This design was run with a modified .lib file in place of the original IHP SG13G2 PDK's. Gate delays, capacitances and power were changed (see the excerpt below), so these are not the results of the original IHP SG13G2. The PDK's .lef, .gds and wire RC files are unchanged.

<file path="config.mk">
export PLATFORM = ihp-sg13g2
export DESIGN_NAME = cla_rr_scheduler
export DESIGN_NICKNAME = d
export VERILOG_FILES = /design/src/rtl/cla_pkg.sv /design/src/rtl/CLA.sv /design/src/rtl/rr_arbiter.sv /design/src/rtl/cla_rr_scheduler.sv
export SDC_FILE = /design/constraint.sdc
export NUM_CORES = 1
export LEC_CHECK = 0
export BUFFER_PORTS_ARGS = -buffer_cell sg13g2_buf_2
export CAP_MARGIN = 25
export CORE_ASPECT_RATIO = 0.8
export CORE_UTILIZATION = 35
export CTS_CLUSTER_SIZE = 4
export DETAILED_ROUTE_END_ITERATION = 10
export HOLD_SLACK_MARGIN = 0.12
export LIB_FILES = /design/modified/sg13g2_stdcell_typ_1p20V_25C.lib
export SYNTH_ARGS = -nofsm -noshare
export SYNTH_HDL_FRONTEND = slang
export SYNTH_SLANG_ARGS = --single-unit
</file>
<file path="constraint.sdc">
create_clock -name clk -period 7.2 [get_ports clk]
set_input_delay 0.36 -clock clk [delete_from_list [all_inputs] [get_ports clk]]
set_output_delay 0.36 -clock clk [all_outputs]
set_load 0.05 [all_outputs]
</file>
<file path="src/rtl/cla_pkg.sv">
// Shared adder types for the CLA datapath and its clients.
// Pure type/constant package: no logic, no latency, no flow control.
package cla_pkg;
  localparam int CLA_W = 32;

  typedef logic [CLA_W-1:0] cla_word_t;

  typedef struct packed {
    cla_word_t sum;
    logic      cout;
    logic      of;
  } cla_res_t;
endpackage

</file>
<file path="src/rtl/CLA.sv">
// 32-bit carry-lookahead adder, no carry-in, with carry-out and signed overflow.
// Purely combinational: zero latency, no handshake.
module CLA
  import cla_pkg::*;
(
  input  cla_word_t in1,
  input  cla_word_t in2,
  output cla_word_t sum,
  output logic      cout,
  output logic      of
);
  cla_word_t        p;
  cla_word_t        g;
  logic [CLA_W:0]   c;

  assign p = in1 ^ in2;
  assign g = in1 & in2;

  // 4-bit lookahead groups; each group's carry-out is formed from group G/P.
  always_comb begin
    c = '0;
    for (int k = 0; k < CLA_W; k += 4) begin
      c[k+1] = g[k] | (p[k] & c[k]);
      c[k+2] = g[k+1] | (p[k+1] & g[k]) | (p[k+1] & p[k] & c[k]);
      c[k+3] = g[k+2] | (p[k+2] & g[k+1]) | (p[k+2] & p[k+1] & g[k])
             | (p[k+2] & p[k+1] & p[k] & c[k]);
      c[k+4] = g[k+3] | (p[k+3] & g[k+2]) | (p[k+3] & p[k+2] & g[k+1])
             | (p[k+3] & p[k+2] & p[k+1] & g[k]) | ((&p[k +: 4]) & c[k]);
    end
  end

  assign sum  = p ^ c[CLA_W-1:0];
  assign cout = c[CLA_W];
  assign of   = (in1[CLA_W-1] == in2[CLA_W-1]) & (sum[CLA_W-1] != in1[CLA_W-1]);
endmodule

</file>
<file path="src/rtl/rr_arbiter.sv">
// Round-robin arbiter: one-hot grant to the first request at or above the pointer.
// Grant is combinational; pointer moves past the winner only when advance is high.
module rr_arbiter #(
  parameter int N     = 4,
  parameter int IDX_W = $clog2(N)
) (
  input  logic             clk,
  input  logic             rst,
  input  logic [N-1:0]     req,
  input  logic             advance,
  output logic [N-1:0]     gnt,
  output logic [IDX_W-1:0] gnt_idx
);
  logic [IDX_W-1:0] ptr;
  logic             found;

  always_comb begin
    gnt     = '0;
    gnt_idx = ptr;
    found   = 1'b0;
    for (int off = 0; off < N; off++) begin
      for (int i = 0; i < N; i++) begin
        if (!found && req[i] && (((int'(ptr) + off) % N) == i)) begin
          found   = 1'b1;
          gnt[i]  = 1'b1;
          gnt_idx = IDX_W'(i);
        end
      end
    end
  end

  always_ff @(posedge clk) begin
    if (rst) begin
      ptr <= '0;
    end else if (advance) begin
      ptr <= (gnt_idx == IDX_W'(N - 1)) ? '0 : gnt_idx + 1'b1;
    end
  end
endmodule

</file>
<file path="src/rtl/cla_rr_scheduler.sv">
// Shares one CLA among N_REQ requesters with round-robin grant and a one-deep result register.
// Result appears one cycle after issue; a stalled result blocks all grants until drained.
module cla_rr_scheduler
  import cla_pkg::*;
#(
  parameter int N_REQ = 4,
  parameter int W     = 32,
  parameter int CNT_W = 16
) (
  input  logic                     clk,
  input  logic                     rst,
  input  logic [N_REQ-1:0]         req_valid,
  output logic [N_REQ-1:0]         req_ready,
  input  logic [N_REQ*W-1:0]       req_a,
  input  logic [N_REQ*W-1:0]       req_b,
  output logic                     res_valid,
  input  logic                     res_ready,
  output logic [W-1:0]             res_sum,
  output logic                     res_cout,
  output logic                     res_of,
  output logic [$clog2(N_REQ)-1:0] res_id,
  output logic [CNT_W-1:0]         ops_done
);
  localparam int ID_W = $clog2(N_REQ);

  logic             can_issue;
  logic             issue;
  logic [N_REQ-1:0] arb_req;
  logic [N_REQ-1:0] gnt;
  logic [ID_W-1:0]  gnt_idx;
  cla_word_t        op_a;
  cla_word_t        op_b;
  cla_word_t        cla_sum;
  logic             cla_cout;
  logic             cla_of;
  cla_res_t         res_q;

  assign can_issue = !res_valid || res_ready;
  assign arb_req   = (can_issue && !rst) ? req_valid : '0;

  rr_arbiter #(.N(N_REQ), .IDX_W(ID_W)) u_arb (
    .clk     (clk),
    .rst     (rst),
    .req     (arb_req),
    .advance (issue),
    .gnt     (gnt),
    .gnt_idx (gnt_idx)
  );

  assign req_ready = gnt;
  assign issue     = |gnt;

  always_comb begin
    op_a = '0;
    op_b = '0;
    for (int i = 0; i < N_REQ; i++) begin
      if (gnt[i]) begin
        op_a = req_a[i*W +: W];
        op_b = req_b[i*W +: W];
      end
    end
  end

  CLA u_cla (
    .in1  (op_a),
    .in2  (op_b),
    .sum  (cla_sum),
    .cout (cla_cout),
    .of   (cla_of)
  );

  // Data registers only load on issue, so a drain-only cycle leaves stale data behind.
  always_ff @(posedge clk) begin
    if (rst) begin
      res_valid <= 1'b0;
      res_q     <= '0;
      res_id    <= '0;
      ops_done  <= '0;
    end else begin
      if (issue) begin
        res_valid <= 1'b1;
        res_q     <= '{sum: cla_sum, cout: cla_cout, of: cla_of};
        res_id    <= gnt_idx;
      end else if (res_ready) begin
        res_valid <= 1'b0;
      end
      if (res_valid && res_ready) begin
        ops_done <= ops_done + 1'b1;
      end
    end
  end

  assign res_sum  = res_q.sum;
  assign res_cout = res_q.cout;
  assign res_of   = res_q.of;

  for (genvar i = 0; i < N_REQ; i++) begin : g_hold
    a_operand_hold: assert property (@(posedge clk) disable iff (rst)
      (req_valid[i] && !req_ready[i]) |=>
        (!req_valid[i] || ($stable(req_a[i*W +: W]) && $stable(req_b[i*W +: W]))));
  end
endmodule
</file>
<file path="ihp-sg13g2_excerpts/config.mk">
# From ihp-sg13g2/config.mk (excerpt)
# The design's config.mk overrides what is set with ?=.
export DONT_USE_CELLS += \
sg13g2_lgcp_1 \
sg13g2_sighold \
sg13g2_slgcp_1 \
sg13g2_dfrbp_2
export CORE_MARGIN ?= 17.5
export PLACE_DENSITY ?= 0.65
export MIN_ROUTING_LAYER    ?= Metal2
export MAX_ROUTING_LAYER    ?= Metal5
</file>
<file path="ihp-sg13g2_excerpts/tech.lef">
# From ihp-sg13g2/lef/sg13g2_tech.lef (excerpt)
LAYER Metal2
  TYPE ROUTING ;
  DIRECTION VERTICAL ;
  PITCH 0.48 ;
  WIDTH 0.20 ;
END Metal2
LAYER Metal3
  TYPE ROUTING ;
  DIRECTION HORIZONTAL ;
  PITCH 0.42 ;
  WIDTH 0.20 ;
END Metal3
LAYER Metal4
  TYPE ROUTING ;
  DIRECTION VERTICAL ;
  PITCH 0.48 ;
  WIDTH 0.20 ;
END Metal4
LAYER Metal5
  TYPE ROUTING ;
  DIRECTION HORIZONTAL ;
  PITCH 0.42 ;
  WIDTH 0.20 ;
END Metal5
# From ihp-sg13g2/lef/sg13g2_stdcell.lef (excerpt)
SITE CoreSite
  CLASS CORE ;
  SIZE 0.48 BY 3.78 ;
END CoreSite
</file>
<file path="ihp-sg13g2_excerpts/setRC.tcl">
# From ihp-sg13g2/setRC.tcl (excerpt)
# Resistance in kohm and capacitance in pF, per um of wire. Final timing uses extracted values instead.
set_layer_rc -layer Metal2 -resistance 2.53519E-03 -capacitance 1.69121E-04
set_layer_rc -layer Metal3 -resistance 1.54329E-03 -capacitance 1.82832E-04
set_layer_rc -layer Metal4 -resistance 6.31424E-04 -capacitance 1.66454E-04
set_layer_rc -layer Metal5 -resistance 6.84051E-04 -capacitance 8.57431E-05
set_wire_rc -signal -resistance 2.07259E-03 -capacitance 1.73072E-04
set_wire_rc -clock -resistance 2.48603E-03 -capacitance 1.44812E-04
</file>
<file path="ihp-sg13g2_excerpts/modified/cells.lib">
/* modified .lib (not the original values) */
/* An excerpt, not the whole library; the values are the modified ones that the flow read. It holds,
   for a selection of cell families, the type with the most instances after synthesis of run 1. It
   also covers part of the worst setup path after layout of run 1. Some of that path's arcs have
   their delay table, with only the index points near the path's slews and loads. Of an arc's
   conditions, only those that set its delay on the path are kept. Further tables are examples, with
   their first few index points only. Other cells, attributes and tables are omitted. */
/* /design/modified/sg13g2_stdcell_typ_1p20V_25C.lib (modified) */
library (sg13g2_stdcell_typ_1p20V_25C) {
  delay_model : table_lookup;
  capacitive_load_unit (1,pf);
  leakage_power_unit : "1pW";
  time_unit : "1ns";
  voltage_unit : "1V";
  nom_voltage : 1.2;
  power_lut_template (POWER_7x7ds1) {
    variable_1 : input_transition_time;
    variable_2 : total_output_net_capacitance;
  }
  lu_table_template (TIMING_DELAY_7x7ds1) {
    variable_1 : input_net_transition;
    variable_2 : total_output_net_capacitance;
  }
  power_lut_template (passive_POWER_7x1ds1) {
    variable_1 : input_transition_time;
  }
  cell (sg13g2_a221oi_1) {
    area : 14.5152;
    pin (Y) {
      direction : "output";
      function : "!((A1*A2)+(B1*B2)+C1)";
      timing () {
        related_pin : "C1";
        timing_sense : negative_unate;
        timing_type : combinational;
        when : "(A1 * !A2 * !B1 * !B2)";
        cell_fall (TIMING_DELAY_7x7ds1) {
          index_1 ("0.0186, 0.0966, 0.174, 0.3294");
          index_2 ("0.001, 0.0234");
          values ( \
            "0.040818, 0.124764", \
            "0.0818876, 0.20079", \
            "0.104076, 0.257987", \
            "0.133053, 0.344266" \
          );
        }
      }
      timing () {
        related_pin : "C1";
        timing_sense : negative_unate;
        timing_type : combinational;
        when : "(!A1 * !A2 * B1 * !B2)";
        cell_fall (TIMING_DELAY_7x7ds1) {
          index_1 ("0.0186, 0.0966, 0.174, 0.3294");
          index_2 ("0.001, 0.0234");
          values ( \
            "0.0410207, 0.124954", \
            "0.0819013, 0.200884", \
            "0.103983, 0.258106", \
            "0.132903, 0.344263" \
          );
        }
      }
    }
    pin (A1) {
      direction : "input";
      capacitance : 0.00361919;
    }
    pin (A2) {
      direction : "input";
      capacitance : 0.00366301;
    }
    pin (B1) {
      direction : "input";
      capacitance : 0.00356793;
    }
    pin (B2) {
      direction : "input";
      capacitance : 0.00368512;
    }
    pin (C1) {
      direction : "input";
      capacitance : 0.0034842;
    }
  }
  cell (sg13g2_a22oi_1) {
    area : 10.8486;
    cell_leakage_power : 115.258;
    pin (Y) {
      direction : "output";
      function : "!((A1*A2)+(B1*B2))";
      internal_power () {
        related_pin : "B2";
        rise_power (POWER_7x7ds1) {
          index_1 ("0.0186, 0.0966");
          index_2 ("0.001, 0.0234, 0.039");
          values ( \
            "0.00363389, 0.00397703, 0.00396047", \
            "0.00326202, 0.0036595, 0.00374434" \
          );
        }
      }
    }
    pin (A1) {
      direction : "input";
      capacitance : 0.0037864;
    }
    pin (A2) {
      direction : "input";
      capacitance : 0.00377674;
    }
    pin (B1) {
      direction : "input";
      capacitance : 0.0037062;
    }
    pin (B2) {
      direction : "input";
      capacitance : 0.00367878;
    }
  }
  cell (sg13g2_and2_1) {
    area : 9.072;
    cell_leakage_power : 83.9421;
    pin (X) {
      direction : "output";
      function : "(A*B)";
      timing () {
        related_pin : "B";
        timing_sense : positive_unate;
        timing_type : combinational;
        cell_rise (TIMING_DELAY_7x7ds1) {
          index_1 ("0.0966, 0.174, 0.3294");
          index_2 ("0.001, 0.0234");
          values ( \
            "0.119085, 0.200554", \
            "0.143746, 0.226617", \
            "0.179319, 0.265143" \
          );
        }
      }
    }
    pin (A) {
      direction : "input";
      capacitance : 0.00269511;
    }
    pin (B) {
      direction : "input";
      capacitance : 0.00268829;
    }
  }
  cell (sg13g2_buf_1) {
    area : 7.2576;
    cell_leakage_power : 91.5631;
    pin (X) {
      direction : "output";
      function : "A";
      timing () {
        related_pin : "A";
        timing_sense : positive_unate;
        timing_type : combinational;
        cell_rise (TIMING_DELAY_7x7ds1) {
          index_1 ("0.174, 0.3294");
          index_2 ("0.001, 0.0234, 0.039, 0.0648");
          values ( \
            "0.160871, 0.264707, 0.332232, 0.443732", \
            "0.206007, 0.314191, 0.381588, 0.492585" \
          );
        }
      }
    }
    pin (A) {
      direction : "input";
      capacitance : 0.0026029;
    }
  }
  cell (sg13g2_dfrbpq_1) {
    area : 48.9888;
    cell_leakage_power : 316.52;
    pin (Q) {
      direction : "output";
      function : "IQ";
      timing () {
        related_pin : "CLK";
        timing_sense : non_unate;
        timing_type : rising_edge;
        cell_fall (TIMING_DELAY_7x7ds1) {
          index_1 ("0.0186, 0.0966, 0.174");
          index_2 ("0.0234, 0.039");
          values ( \
            "0.253033, 0.294915", \
            "0.298692, 0.34074", \
            "0.329249, 0.371251" \
          );
        }
      }
    }
    pin (CLK) {
      direction : "input";
      capacitance : 0.00382216;
      internal_power () {
        rise_power (passive_POWER_7x1ds1) {
          index_1 ("0.0186, 0.0966, 0.174");
          values ( \
            "0.0115991, 0.0111935, 0.0112212" \
          );
        }
      }
    }
    pin (D) {
      direction : "input";
      capacitance : 0.00195908;
    }
    pin (RESET_B) {
      direction : "input";
      capacitance : 0.00701959;
    }
    ff (IQ,IQN) {
      clear : "RESET_B'";
      clocked_on : "CLK";
      next_state : "D";
    }
  }
  cell (sg13g2_inv_1) {
    area : 5.4432;
    cell_leakage_power : 44.7323;
    pin (Y) {
      direction : "output";
      function : "!(A)";
      timing () {
        related_pin : "A";
        timing_sense : negative_unate;
        timing_type : combinational;
        cell_rise (TIMING_DELAY_7x7ds1) {
          index_1 ("0.0186, 0.0966");
          index_2 ("0.001, 0.0234");
          values ( \
            "0.0396899, 0.163851", \
            "0.0768785, 0.245841" \
          );
        }
      }
    }
    pin (A) {
      direction : "input";
      capacitance : 0.00324022;
    }
  }
  cell (sg13g2_mux2_1) {
    area : 18.144;
    cell_leakage_power : 147.803;
    pin (X) {
      direction : "output";
      function : "(!S*A0)+(S*A1)";
      timing () {
        related_pin : "A0";
        timing_sense : positive_unate;
        timing_type : combinational;
        cell_rise (TIMING_DELAY_7x7ds1) {
          index_1 ("0.0186, 0.0966, 0.174");
          index_2 ("0.001, 0.0234");
          values ( \
            "0.142305, 0.26951", \
            "0.206274, 0.334077", \
            "0.249804, 0.379216" \
          );
        }
      }
    }
    pin (A0) {
      direction : "input";
      capacitance : 0.00291958;
    }
    pin (A1) {
      direction : "input";
      capacitance : 0.00302884;
    }
    pin (S) {
      direction : "input";
      capacitance : 0.00530283;
    }
  }
  cell (sg13g2_nand2_1) {
    area : 7.2576;
    cell_leakage_power : 84.4954;
    pin (Y) {
      direction : "output";
      function : "!(A*B)";
      internal_power () {
        related_pin : "B";
        rise_power (POWER_7x7ds1) {
          index_1 ("0.0186, 0.0966, 0.174");
          index_2 ("0.001, 0.0234, 0.039");
          values ( \
            "0.00283886, 0.00305358, 0.00301766", \
            "0.00261685, 0.00285547, 0.00286303", \
            "0.00278616, 0.00276572, 0.00281973" \
          );
        }
      }
    }
    pin (A) {
      direction : "input";
      capacitance : 0.00427118;
    }
    pin (B) {
      direction : "input";
      capacitance : 0.00440762;
    }
  }
  cell (sg13g2_nand2b_1) {
    area : 9.072;
    pin (Y) {
      direction : "output";
      function : "!(!A_N*B)";
      timing () {
        related_pin : "B";
        timing_sense : negative_unate;
        timing_type : combinational;
        cell_rise (TIMING_DELAY_7x7ds1) {
          index_1 ("0.0186, 0.0966, 0.174, 0.3294");
          index_2 ("0.001, 0.0234, 0.039, 0.0648");
          values ( \
            "0.0295571, 0.102251, 0.151319, 0.232212", \
            "0.0591433, 0.151226, 0.201514, 0.282685", \
            "0.0747757, 0.190381, 0.246281, 0.330343", \
            "0.0956622, 0.251762, 0.321499, 0.418599" \
          );
        }
      }
    }
    pin (A_N) {
      direction : "input";
      capacitance : 0.00331843;
    }
    pin (B) {
      direction : "input";
      capacitance : 0.00447755;
    }
  }
  cell (sg13g2_nor2_1) {
    area : 7.2576;
    cell_leakage_power : 88.7281;
    pin (Y) {
      direction : "output";
      function : "!(A+B)";
    }
    pin (A) {
      direction : "input";
      capacitance : 0.00392248;
    }
    pin (B) {
      direction : "input";
      capacitance : 0.00376559;
    }
  }
  cell (sg13g2_nor3_1) {
    area : 9.072;
    pin (Y) {
      direction : "output";
      function : "!(A+B+C)";
      timing () {
        related_pin : "A";
        timing_sense : negative_unate;
        timing_type : combinational;
        cell_rise (TIMING_DELAY_7x7ds1) {
          index_1 ("0.0966, 0.174, 0.3294");
          index_2 ("0.001, 0.0234");
          values ( \
            "0.140206, 0.415088", \
            "0.161483, 0.444816", \
            "0.189922, 0.498707" \
          );
        }
      }
    }
    pin (A) {
      direction : "input";
      capacitance : 0.00388416;
    }
    pin (B) {
      direction : "input";
      capacitance : 0.00389872;
    }
    pin (C) {
      direction : "input";
      capacitance : 0.0037394;
    }
  }
  cell (sg13g2_o21ai_1) {
    area : 9.072;
    cell_leakage_power : 96.2464;
    pin (Y) {
      direction : "output";
      function : "!((A1+A2)*B1)";
      timing () {
        related_pin : "B1";
        timing_sense : negative_unate;
        timing_type : combinational;
        when : "(!A1 * A2)";
        cell_fall (TIMING_DELAY_7x7ds1) {
          index_1 ("0.0186, 0.0966");
          index_2 ("0.001, 0.0234");
          values ( \
            "0.0451881, 0.185623", \
            "0.0759517, 0.244059" \
          );
        }
      }
    }
    pin (A1) {
      direction : "input";
      capacitance : 0.00360756;
    }
    pin (A2) {
      direction : "input";
      capacitance : 0.00357444;
    }
    pin (B1) {
      direction : "input";
      capacitance : 0.0034343;
    }
  }
  cell (sg13g2_or2_1) {
    area : 9.072;
    cell_leakage_power : 126.385;
    pin (X) {
      direction : "output";
      function : "(A+B)";
      timing () {
        related_pin : "A";
        timing_sense : positive_unate;
        timing_type : combinational;
        cell_rise (TIMING_DELAY_7x7ds1) {
          index_1 ("0.0186, 0.0966, 0.174");
          index_2 ("0.001, 0.0234, 0.039");
          values ( \
            "0.0721494, 0.156596, 0.212191", \
            "0.119719, 0.204836, 0.260498", \
            "0.150396, 0.236626, 0.292236" \
          );
        }
      }
    }
    pin (A) {
      direction : "input";
      capacitance : 0.00325875;
    }
    pin (B) {
      direction : "input";
      capacitance : 0.0030322;
    }
  }
  cell (sg13g2_tiehi) {
    area : 7.2576;
    cell_leakage_power : 54.5821;
    pin (L_HI) {
      direction : "output";
      function : "1";
    }
  }
  cell (sg13g2_xnor2_1) {
    area : 14.5152;
    cell_leakage_power : 146.075;
    pin (Y) {
      direction : "output";
      function : "!(A^B)";
      timing () {
        related_pin : "A";
        timing_sense : positive_unate;
        timing_type : combinational;
        when : "B";
        cell_rise (TIMING_DELAY_7x7ds1) {
          index_1 ("0.0966, 0.174, 0.3294");
          index_2 ("0.001, 0.0234");
          values ( \
            "0.192234, 0.319815", \
            "0.231444, 0.361081", \
            "0.288117, 0.42185" \
          );
        }
      }
    }
    pin (A) {
      direction : "input";
      capacitance : 0.00562179;
    }
    pin (B) {
      direction : "input";
      capacitance : 0.00508831;
    }
  }
}
</file>
# results with the modified .lib
; ---- The excerpt's cells in the synthesized netlist of run 1
[synth_cell_usage]
columns = cell, count, area_um2
row1 = nand2_1, 111, 805.6
row2 = a22oi_1, 84, 911.3
row3 = and2_1, 60, 544.3
row4 = nor2_1, 59, 428.2
row5 = dfrbpq_1, 55, 2694.4
row6 = xnor2_1, 53, 769.3
row7 = o21ai_1, 44, 399.2
row8 = a221oi_1, 42, 609.6
row9 = buf_1, 37, 268.5
row10 = inv_1, 25, 136.1
row11 = or2_1, 15, 136.1
row12 = nor3_1, 10, 90.7
row13 = nand2b_1, 9, 81.6
row14 = mux2_1, 2, 36.3
row15 = tiehi, 1, 7.3
row16 = types not in the excerpt (26), 277, 3318.5
row17 = total, 884, 11237.0

; ---- Slew, load and delay along the final worst setup path of run 1
; With extracted wires. A load is pins plus wire; the timer also models wire resistance, so a delay can differ from the table's value at that load.
[layout_launch]
path_type = register to register
launch_clock_arrival_ns = 0.3219
[layout_arcs]
columns = cell, arc, edges, input_wire_delay_ns, input_slew_ns, fanout, output_load_pF, cell_delay_ns, out_arrival_ns
row1 = dfrbpq_1, CLK->Q, rise->fall, 0.0000, 0.0571, 6, 0.0322, 0.2989, 0.6209
row2 = nand2b_1, B->Y, fall->rise, 0.0005, 0.1260, 8, 0.0387, 0.2172, 0.8385
row3 = buf_1, A->X, rise->rise, 0.0007, 0.1976, 7, 0.0390, 0.3392, 1.1785
row4 = buf_1, A->X, rise->rise, 0.0007, 0.2549, 7, 0.0422, 0.3715, 1.5506
row5 = nand3_1, C->Y, rise->fall, 0.0005, 0.2751, 1, 0.0079, 0.1875, 1.7386
row6 = a21oi_2, B1->Y, fall->rise, 0.0001, 0.1333, 6, 0.0454, 0.3637, 2.1024
row7 = buf_2, A->X, rise->rise, 0.0006, 0.3550, 7, 0.0513, 0.3726, 2.4756
row8 = buf_1, A->X, rise->rise, 0.0012, 0.1770, 5, 0.0210, 0.2542, 2.7310
row9 = and2_1, B->X, rise->rise, 0.0002, 0.1460, 1, 0.0046, 0.1481, 2.8793
row10 = a221oi_1, C1->Y, rise->fall, 0.0000, 0.0405, 1, 0.0035, 0.0630, 2.9423
row11 = buf_2, A->X, fall->fall, 0.0000, 0.1314, 3, 0.0161, 0.1999, 3.1422
row12 = nand2_1, B->Y, fall->rise, 0.0002, 0.0616, 3, 0.0176, 0.1075, 3.2499
row13 = [... 2 more ...], -, -, -, -, -, -, -, -
row14 = o21ai_1, A1->Y, fall->rise, 0.0002, 0.2079, 1, 0.0094, 0.2745, 4.1391
row15 = a221oi_1, C1->Y, rise->fall, 0.0002, 0.2156, 2, 0.0133, 0.2049, 4.3442
row16 = nor4_1, C->Y, fall->rise, 0.0002, 0.2333, 1, 0.0100, 0.3604, 4.7048
row17 = a21oi_2, A2->Y, rise->fall, 0.0001, 0.3224, 3, 0.0162, 0.2596, 4.9645
row18 = nor3_1, A->Y, fall->rise, 0.0002, 0.1917, 1, 0.0092, 0.2696, 5.2343
row19 = nor3_2, B->Y, rise->fall, 0.0001, 0.2212, 4, 0.0333, 0.2012, 5.4356
row20 = o21ai_1, A1->Y, fall->rise, 0.0013, 0.1426, 3, 0.0166, 0.3284, 5.7652
row21 = a21o_1, A1->X, rise->rise, 0.0002, 0.2918, 1, 0.0045, 0.2963, 6.0617
row22 = o21ai_1, B1->Y, rise->fall, 0.0000, 0.0659, 2, 0.0107, 0.1321, 6.1938
row23 = o21ai_1, A2->Y, fall->rise, 0.0000, 0.1623, 1, 0.0065, 0.2204, 6.4143
row24 = xnor2_1, A->Y, rise->rise, 0.0001, 0.1722, 1, 0.0045, 0.2506, 6.6650
row25 = a21oi_1, A2->Y, rise->fall, 0.0000, 0.1637, 1, 0.0026, 0.1581, 6.8231
[layout_capture]
t_arrival_ns = 6.8231
t_required_ns = 7.3533
setup_slack_ns = 0.5302

# results with the modified .lib
==> flow_summary.yaml, run 1 <==
run_status:
  outcome: "finished, final reports clean"
worst_hold_path:
  worstHoldPathType: "reg -> reg"
route:
  dr_total_vias: 7699
  drt_iter0_drc: 316
  wire_per_inst_um: 28.06
  drt-pass1-iter-count: 5
  drt-total-wl_mm: 36.51
  vias_per_cell: 5.918
  route.detailed.drc: 0
  ant_nets: 0
grt:
  grt_pass1_vias: 7941
  grt_pass1_wl_mm: 53.91
  grt_overflow: 0
  grt_max_degree: 9
  antenna_found_initial: 0
  grt_util_all_layers_pct: 10.13
clocking:
  cts_root_buffer: "buf_8"
  clock_latency_ns: 0.33
  htree_levels: 3
  cts_tree: "built"
  cts_buffers: 9
  cts_sinks: 55
  clkTransAtPathRegs_ns: 0.06
  clockBufferDepth: 2
  hold_buffers: 0
die:
  start_util_pct: 35.46
  die_y_um: 195.3
  die_x_um: 235.4
  dieArea_sq_um: 45960
  io_pins: 320
  std_cell_rows: 42
  tap_cells: 0
  core_sq_um: 31700
synth:
  seq_area_frac_synth_pct: 23.98
  syn_area_sq_um: 11240
  syn_area_per_cell_sq_um: 12.72
  synth_warnings: 1
  postSynthCellCount: 884
  synth_ff_type: "dfrbpq_1"
  synth.distinct_cells: 41
  ys_seq_elements: 55
timing:
  setup_viol: 0
  rsz0062_at_grt: "no"
  drv_fanout: 0
  fin_crit_sh_pct: 92.64
  fin_crit_ns: 6.670
  relSlewSlack_pct: 76.45
  hold_viol: 0
  fin_setup_tns_ns: 0
  worst_pin_slew_ns: 0.5904
  finClkSkew_ns: 0.007793
  fin_hold_ws_ns: 0.4133
  max_freq_mhz: 149.9
  finalMaxSlewViolations: 0
layout:
  final_nets: 1565
  n_antenna_cell: 0
  area_growth_pct: 30.91
  layout.cells.non_filler: 1301
  drive_gt1_share_pct: 28.90
  final_common_cell: "buf_2"
  seqCellArea_sq_um: 2694
  nFillCells: 2064
  final_cell_mix: "buf_2 (336), nand2_1 (111), buf_1 (88)"
  finalInstanceArea_sq_um: 14710
  multi_input_area_sq_um: 7528
critical_path:
  path_delay_family: "compound AO/OA/AOI/OAI gates"
  cp.arrival_ns: 6.82
  path_class: "reg -> reg"
  slowest_delay_ns: 0.37
  critPathMaxFanout: 8
  worstPathRequired_ns: 7.35
  crit_slowest_cell: "buf_1"
  cp_common_cell: "o21ai_1"
  path_buf_inv: 5
  crit_path_end_kind: "register"
  startpoint_type: "register"
power_and_ir_drop:
  powerDensity_nw_per_um2: 113.3
  power.leakage_nw: 1026
  irDropWorstVdd_v: 0.002900
  fin_total_pwr_mw: 1.667
place:
  dp.cells: 1265
  place.gp.congestion: 0.6274
  hpwlAfterDp_mm: 31.57
  placed_cell_area_sq_um: 14250
  numPortBuffers: 319
job:
  cap_viol_max_count: 0
## sequential cells by signal, indices dropped and copies added (netlist names)
register   count
res_id         2
res_sum       32
res_valid      1
u_arb.ptr      2
res_cout       1
res_of         1
ops_done      16
## layout make-up
type                    instances  share of cell area (%)
multi-input cells             728                   51.16
repair buffers                426                   25.25
flip-flops and latches         55                   18.31
tie cells                      55                   2.713
clock buffers                  10                   1.541
inverters                      27                   1.023
## final timing paths
kind	startpoint	to	slack, ns	cells past startpoint
hold / removal	res_sum[28]$_SDFFE_PP0P_	res_sum[28]$_SDFFE_PP0P_	0.41	2
setup / recovery	res_valid$_SDFFE_PP0P_	res_sum[26]$_SDFFE_PP0P_	0.53	25
hold reg to reg	res_sum[28]$_SDFFE_PP0P_	res_sum[28]$_SDFFE_PP0P_	0.41	2
setup reg to reg	res_valid$_SDFFE_PP0P_	res_sum[26]$_SDFFE_PP0P_	0.53	25
## cell usage after synthesis, types with 10 or more instances
| master | n | area, sq um |
|---|---|---|
| a21o_1 | 17 | 215.9 |
| a21oi_1 | 71 | 644.1 |
| a221oi_1 | 42 | 609.6 |
| a22oi_1 | 84 | 911.3 |
| and2_1 | 60 | 544.3 |
| and4_1 | 12 | 174.2 |
| buf_1 | 37 | 268.5 |
| buf_2 | 17 | 154.2 |
| buf_8 | 10 | 235.9 |
| dfrbpq_1 | 55 | 2694 |
| inv_1 | 25 | 136.1 |
| nand2_1 | 111 | 805.6 |
| nand3_1 | 31 | 281.2 |
| nand4_1 | 22 | 239.5 |
| nor2_1 | 59 | 428.2 |
| nor3_1 | 10 | 90.72 |
| o21ai_1 | 44 | 399.2 |
| or2_1 | 15 | 136.1 |
| xnor2_1 | 53 | 769.3 |
| xor2_1 | 19 | 275.8 |
## through the flow
step | util, % | setup WS, ns
finish | 46.42 | 0.5302
floorplan | - | 1.549
global placement | 44.95 | 0.4148
detailed placement | 44.95 | 0.2933
CTS | 45.66 | 0.3288
global route | 46.42 | 0.05203
## report_power, final
| group | total (mW) | internal (mW) | switching, mW |
|---|---|---|---|
| registers | 0.575 | 0.541 | 0.0337 |
| clock network | 0.184 | 0.0889 | 0.0945 |
| logic | 0.908 | 0.362 | 0.546 |
| total | 1.67 | 0.992 | 0.674 |
## worst register-to-register path: stages, from the launching register on
cell and delay [ns]:
dfrbpq_1 0.30, nand2b_1 0.22, buf_1 0.34, buf_1 0.37
nand3_1 0.19, a21oi_2 0.36, buf_2 0.37, buf_1 0.26
and2_1 0.15, a221oi_1 0.06, buf_2 0.20, nand2_1 0.11
xor2_1 0.35, nand3_1 0.26, o21ai_1 0.27, a221oi_1 0.21
nor4_1 0.36, a21oi_2 0.26, nor3_1 0.27, nor3_2 0.20
o21ai_1 0.33, a21o_1 0.30, o21ai_1 0.13, o21ai_1 0.22
xnor2_1 0.25, a21oi_1 0.16
## per-layer routing
metal | part of all wire [%] | GRT usage, % | routed length, um
Metal2 | 46 | 21.26 | 16720
Metal5 | 0 | 0 | 0
Metal3 | 51 | 19.16 | 18760
Metal4 | 2.8 | 0.1586 | 1032
## cells by family after synthesis
family,Yosys count,share of synthesized area (%)
muxes,2,0.3229
AOI/OAI and AO/OA,267,25.90
xor gates and xnor gates,72,9.300
DFF,55,23.98
other,1,0.06459
and+or+nand+nor,387,31.24
buffers and inverters,100,9.187
## timing repair
| action | CTS | global route |
|---|---|---|
| setup buffers | 0 | 26 |
| resized for setup | 0 | 6 |
| setup endpoints to repair | 0 | 9 |
Power figures use the tool's default switching activity.
==> run 2: changes to the inputs <==
CORE_ASPECT_RATIO = not set   (was 0.8)
# results with the modified .lib
==> flow_summary.yaml, run 2 (same netlist as run 1, synthesis figures left out) <==
critical_path:
  cp.arrival_ns: 6.87
  r2r_slack_ns: 0.48
  cp_cell_sequence: "buf_1 -> mux2_1 -> o21ai_1 -> a22oi_1 -> nor2b_2 -> buf_2 -> buf_2 -> buf_2 -> a221oi_1 -> a22oi_1 -> nor2_1 -> and4_1 -> o21ai_1 -> a21oi_1 -> nor4_1 -> a21oi_2 -> nor3_1 -> nor3_2 -> o21ai_1 -> a21o_1 -> o21ai_1 -> o21ai_1 -> xnor2_1 -> a21oi_1"
  path_class: "reg -> reg"
  worstPathRequired_ns: 7.35
  crit_path_end_kind: "register"
  reg2reg_from: "u_arb.ptr[1]$_SDFFE_PP0P_"
  critPathMaxFanout: 8
  reg2regPathDepth: 24
  path_buf_inv: 4
  startpoint_type: "register"
  cp_common_cell: "o21ai_1"
  crit_slowest_cell: "nor4_1"
  path_delay_family: "compound AO/OA/AOI/OAI gates"
  crit_cells: 24
  slowest_delay_ns: 0.44
  regToRegEndpoint: "res_sum[26]$_SDFFE_PP0P_"
layout:
  final_nets: 1544
  layout.cells.non_filler: 1280
  drive_gt1_share_pct: 28.36
  final_common_cell: "buf_2"
  area_growth_pct: 29.09
  n_antenna_cell: 0
  finalInstanceArea_sq_um: 14510
  final_cell_mix: "buf_2 (327), nand2_1 (111), a22oi_1 (84)"
  largest_reg_flops: 32
power_and_ir_drop:
  powerDensity_nw_per_um2: 113.1
  fin_total_pwr_mw: 1.641
  power.leakage_nw: 1038
  irDropWorstVdd_v: 0.001731
die:
  tap_cells: 0
  die_y_um: 214.2
  start_util_pct: 35.43
  die_x_um: 214.2
  std_cell_rows: 47
  io_pins: 320
  core_sq_um: 31720
  dieArea_sq_um: 45880
timing:
  finClkSkew_ns: 0.005527
  relSlewSlack_pct: 68.68
  fin_crit_sh_pct: 93.29
  finalMaxSlewViolations: 0
  drv_fanout: 0
  worst_pin_slew_ns: 0.7854
  setup_viol: 0
  hold_viol: 0
  rsz0062_at_grt: "yes"
  max_freq_mhz: 148.9
  fin_crit_ns: 6.717
job:
  cap_viol_max_count: 0
grt:
  antenna_found_initial: 0
  grt_max_degree: 9
  grt_pass1_wl_mm: 53.63
  grt_pass1_vias: 7786
  grt_overflow: 0
  grt_util_all_layers_pct: 10.23
route:
  drt-total-wl_mm: 36.01
  dr_total_vias: 7662
  drt_iter0_drc: 485
  ant_nets: 0
  vias_per_cell: 5.986
  wire_per_inst_um: 28.13
  drt-pass1-iter-count: 5
  route.detailed.drc: 0
clocking:
  cts_tree: "built"
  clockBufferDepth: 2
  clock_latency_ns: 0.32
  clkTransAtPathRegs_ns: 0.06
  cts_root_buffer: "buf_8"
  hold_buffers: 0
  cts_buffers: 9
  cts_sinks: 55
  htree_levels: 3
worst_hold_path:
  min-delay-start: "rst"
  hold_depth: 2
  worstHoldPathType: "in -> reg"
  worstHoldEndpoint: "ops_done[0]$_SDFFE_PP0P_"
place:
  numPortBuffers: 319
  hpwlAfterDp_mm: 31.40
  dp.cells: 1264
  place.gp.congestion: 0.6072
  placed_cell_area_sq_um: 14240
run_status:
  outcome: "finished, final reports clean"
## run 2: per-stage QoR
stage	util [%]	worst slack (ns)	hold WS (ns)	setup TNS [ns]
floorplan	-	1.549	0.5673	0
global placement	44.88	0.3992	0.3896	0
detailed placement	44.88	0.1750	0.3979	0
CTS	45.60	0.3938	0.3318	0
global route	45.74	-0.007672	0.3381	-0.007672
finish	45.74	0.4834	0.3333	0
## run 2: cell type report
| class | instances | area, sq um |
|---|---|---|
| clock buffer | 10 | 226.8 |
| fill | 2061 | 17210 |
| inverter | 27 | 150.6 |
| multi-input combinational | 728 | 7506 |
| sequential | 55 | 2694 |
| tie | 55 | 399.2 |
| timing repair buffer | 405 | 3533 |
## run 2: how the worst max path moves through the flow
stage                              start                       end  slack (ns)
4_1_cts        u_arb.ptr[0]$_SDFFE_PP0P_  res_sum[31]$_SDFFE_PP0P_        0.39
6_report       u_arb.ptr[1]$_SDFFE_PP0P_  res_sum[26]$_SDFFE_PP0P_        0.48
5_1_grt        u_arb.ptr[1]$_SDFFE_PP0P_  res_sum[26]$_SDFFE_PP0P_      -0.008
2_1_floorplan               req_valid[1]  res_sum[26]$_SDFFE_PP0P_        1.55
3_3_place_gp                req_valid[0]  res_sum[26]$_SDFFE_PP0P_        0.40
3_5_place_dp                req_valid[2]  res_sum[31]$_SDFFE_PP0P_        0.18
## run 2: where the power goes
group / switching [mW] / internal, mW
registers: 0.0321 / 0.541
clock network: 0.0911 / 0.0889
logic: 0.534 / 0.353
total: 0.657 / 0.983
## run 2: routing by layer
metal   wire length [um]  track usage, %  vias up
Metal1                 -               -     3957
Metal2             18580           24.66     3467
Metal3             15980           16.52      230
Metal4              1436          0.5879        8
Metal5                20               0        -
## run 2: repair_timing
action,4_1_cts,5_1_grt
setup buffers,0,6
resized for setup,0,1
setup endpoints to repair,0,7
==> run 3: changes to the inputs <==
PLACE_DENSITY = 0.71   (was not set)
# results with the modified .lib
==> flow_summary.yaml, run 3 (same netlist as run 1, synthesis figures left out) <==
run_status:
  outcome: "finished, final reports clean"
layout:
  layout.cells.non_filler: 1293
  drive_gt1_share_pct: 28.46
  final_cell_mix: "buf_2 (330), nand2_1 (111), buf_1 (87)"
  finalInstanceArea_sq_um: 14630
  area_growth_pct: 30.14
  final_common_cell: "buf_2"
  n_antenna_cell: 0
  utilization_pct: 46.11
  largest_reg_flops: 32
  nFillCells: 2050
  final_nets: 1557
clocking:
  hold_buffers: 0
  htree_levels: 3
  clock_latency_ns: 0.32
  cts_buffers: 9
  cts_root_buffer: "buf_8"
  clockBufferDepth: 2
  cts_sinks: 55
  clkTransAtPathRegs_ns: 0.06
  cts_tree: "built"
die:
  die_y_um: 214.2
  std_cell_rows: 47
  start_util_pct: 35.43
  die_x_um: 214.2
  core_sq_um: 31720
  io_pins: 320
  dieArea_sq_um: 45880
  tap_cells: 0
timing:
  finClkSkew_ns: 0.004803
  hold_viol: 0
  finalMaxSlewViolations: 0
  rsz0062_at_grt: "no"
  fin_hold_ws_ns: 0.4111
  setup_ws_ns: 0.4688
  fin_crit_sh_pct: 93.49
  setup_viol: 0
  fin_crit_ns: 6.731
  relSlewSlack_pct: 68.49
  worst_pin_slew_ns: 0.7902
  drv_fanout: 0
  max_freq_mhz: 148.6
  fin_setup_tns_ns: 0
critical_path:
  cp.arrival_ns: 6.88
  critPathMaxFanout: 8
  worstPathRequired_ns: 7.35
  reg2regPathDepth: 21
  path_class: "reg -> reg"
  startpoint: "u_arb.ptr[0]$_SDFFE_PP0P_"
  reg2reg_from: "u_arb.ptr[0]$_SDFFE_PP0P_"
  crit_path_end_kind: "register"
  startpoint_type: "register"
power_and_ir_drop:
  power.leakage_nw: 1035
  powerDensity_nw_per_um2: 112.9
  fin_total_pwr_mw: 1.651
  irDropWorstVdd_v: 0.001536
place:
  place_ws_ns: 0.1552
  place.gp.congestion: 0.6186
  hpwlAfterDp_mm: 30.67
  numPortBuffers: 319
  dp.cells: 1260
  placed_cell_area_sq_um: 14210
route:
  vias_per_cell: 5.932
  drt-total-wl_mm: 35.68
  drt_iter0_drc: 488
  dr_total_vias: 7670
  drt-pass1-iter-count: 4
  route.detailed.drc: 0
  wire_per_inst_um: 27.60
  ant_nets: 0
worst_hold_path:
  hold_depth: 2
  min-delay-start: "res_sum[13]$_SDFFE_PP0P_"
  worstHoldPathType: "reg -> reg"
job:
  cap_viol_max_count: 0
grt:
  grt_pass1_wl_mm: 52.97
  antenna_found_initial: 0
  grt_pass1_vias: 7782
  grt_overflow: 0
  grt_util_all_layers_pct: 10.04
  grt_max_degree: 9
-- run 3: worst paths after layout --
check / slack [ns] / endpoint
worst min-delay path: 0.41 / res_sum[13]$_SDFFE_PP0P_
worst max-delay path: 0.47 / res_sum[26]$_SDFFE_PP0P_
worst max register to register: 0.47 / res_sum[26]$_SDFFE_PP0P_
worst min register to register: 0.41 / res_sum[13]$_SDFFE_PP0P_
-- run 3: critical path, stage by stage, from the launching register on --
cell,delay [ns]
dfrbpq_1,0.35
buf_2,0.30
mux2_1,0.26
a21oi_1,0.13
a21o_1,0.31
a21o_2,0.32
a221oi_1,0.74
a21oi_2,0.30
a221oi_1,0.54
nand2_2,0.20
nor4_2,0.30
a221oi_1,0.35
nor4_1,0.37
a21oi_2,0.25
nor3_1,0.26
nor3_2,0.19
o21ai_1,0.31
a21o_1,0.29
o21ai_1,0.13
o21ai_1,0.22
xnor2_1,0.25
a21oi_1,0.18
-- run 3: per-layer routing --
layer / vias to the layer above / track usage (%) / routed length [um]
Metal1: 3982 / - / -
Metal2: 3455 / 23.83 / 17880
Metal3: 231 / 16.14 / 15950
Metal4: 2 / 1.031 / 1856
Metal5: - / 0 / 1
-- run 3: area by class of cell --
class	count	area [sq um]	share of cell area [%]
sequential	55	2694	18.42
tie	55	399.2	2.729
multi-input combinational	728	7517	51.39
clock buffer	10	226.8	1.550
inverter	27	150.6	1.030
timing repair buffer	418	3640	24.88
-- run 3: report_power, final --
part,internal (mW),switching (mW)
logic,0.358,0.537
clock network,0.0889,0.0920
registers,0.541,0.0328
total,0.988,0.662
-- run 3: repair_timing --
item / 4_1_cts / 5_1_grt
setup buffers: 0 / 23
endpoints found under the setup margin: 0 / 9
resized for setup: 0 / 3
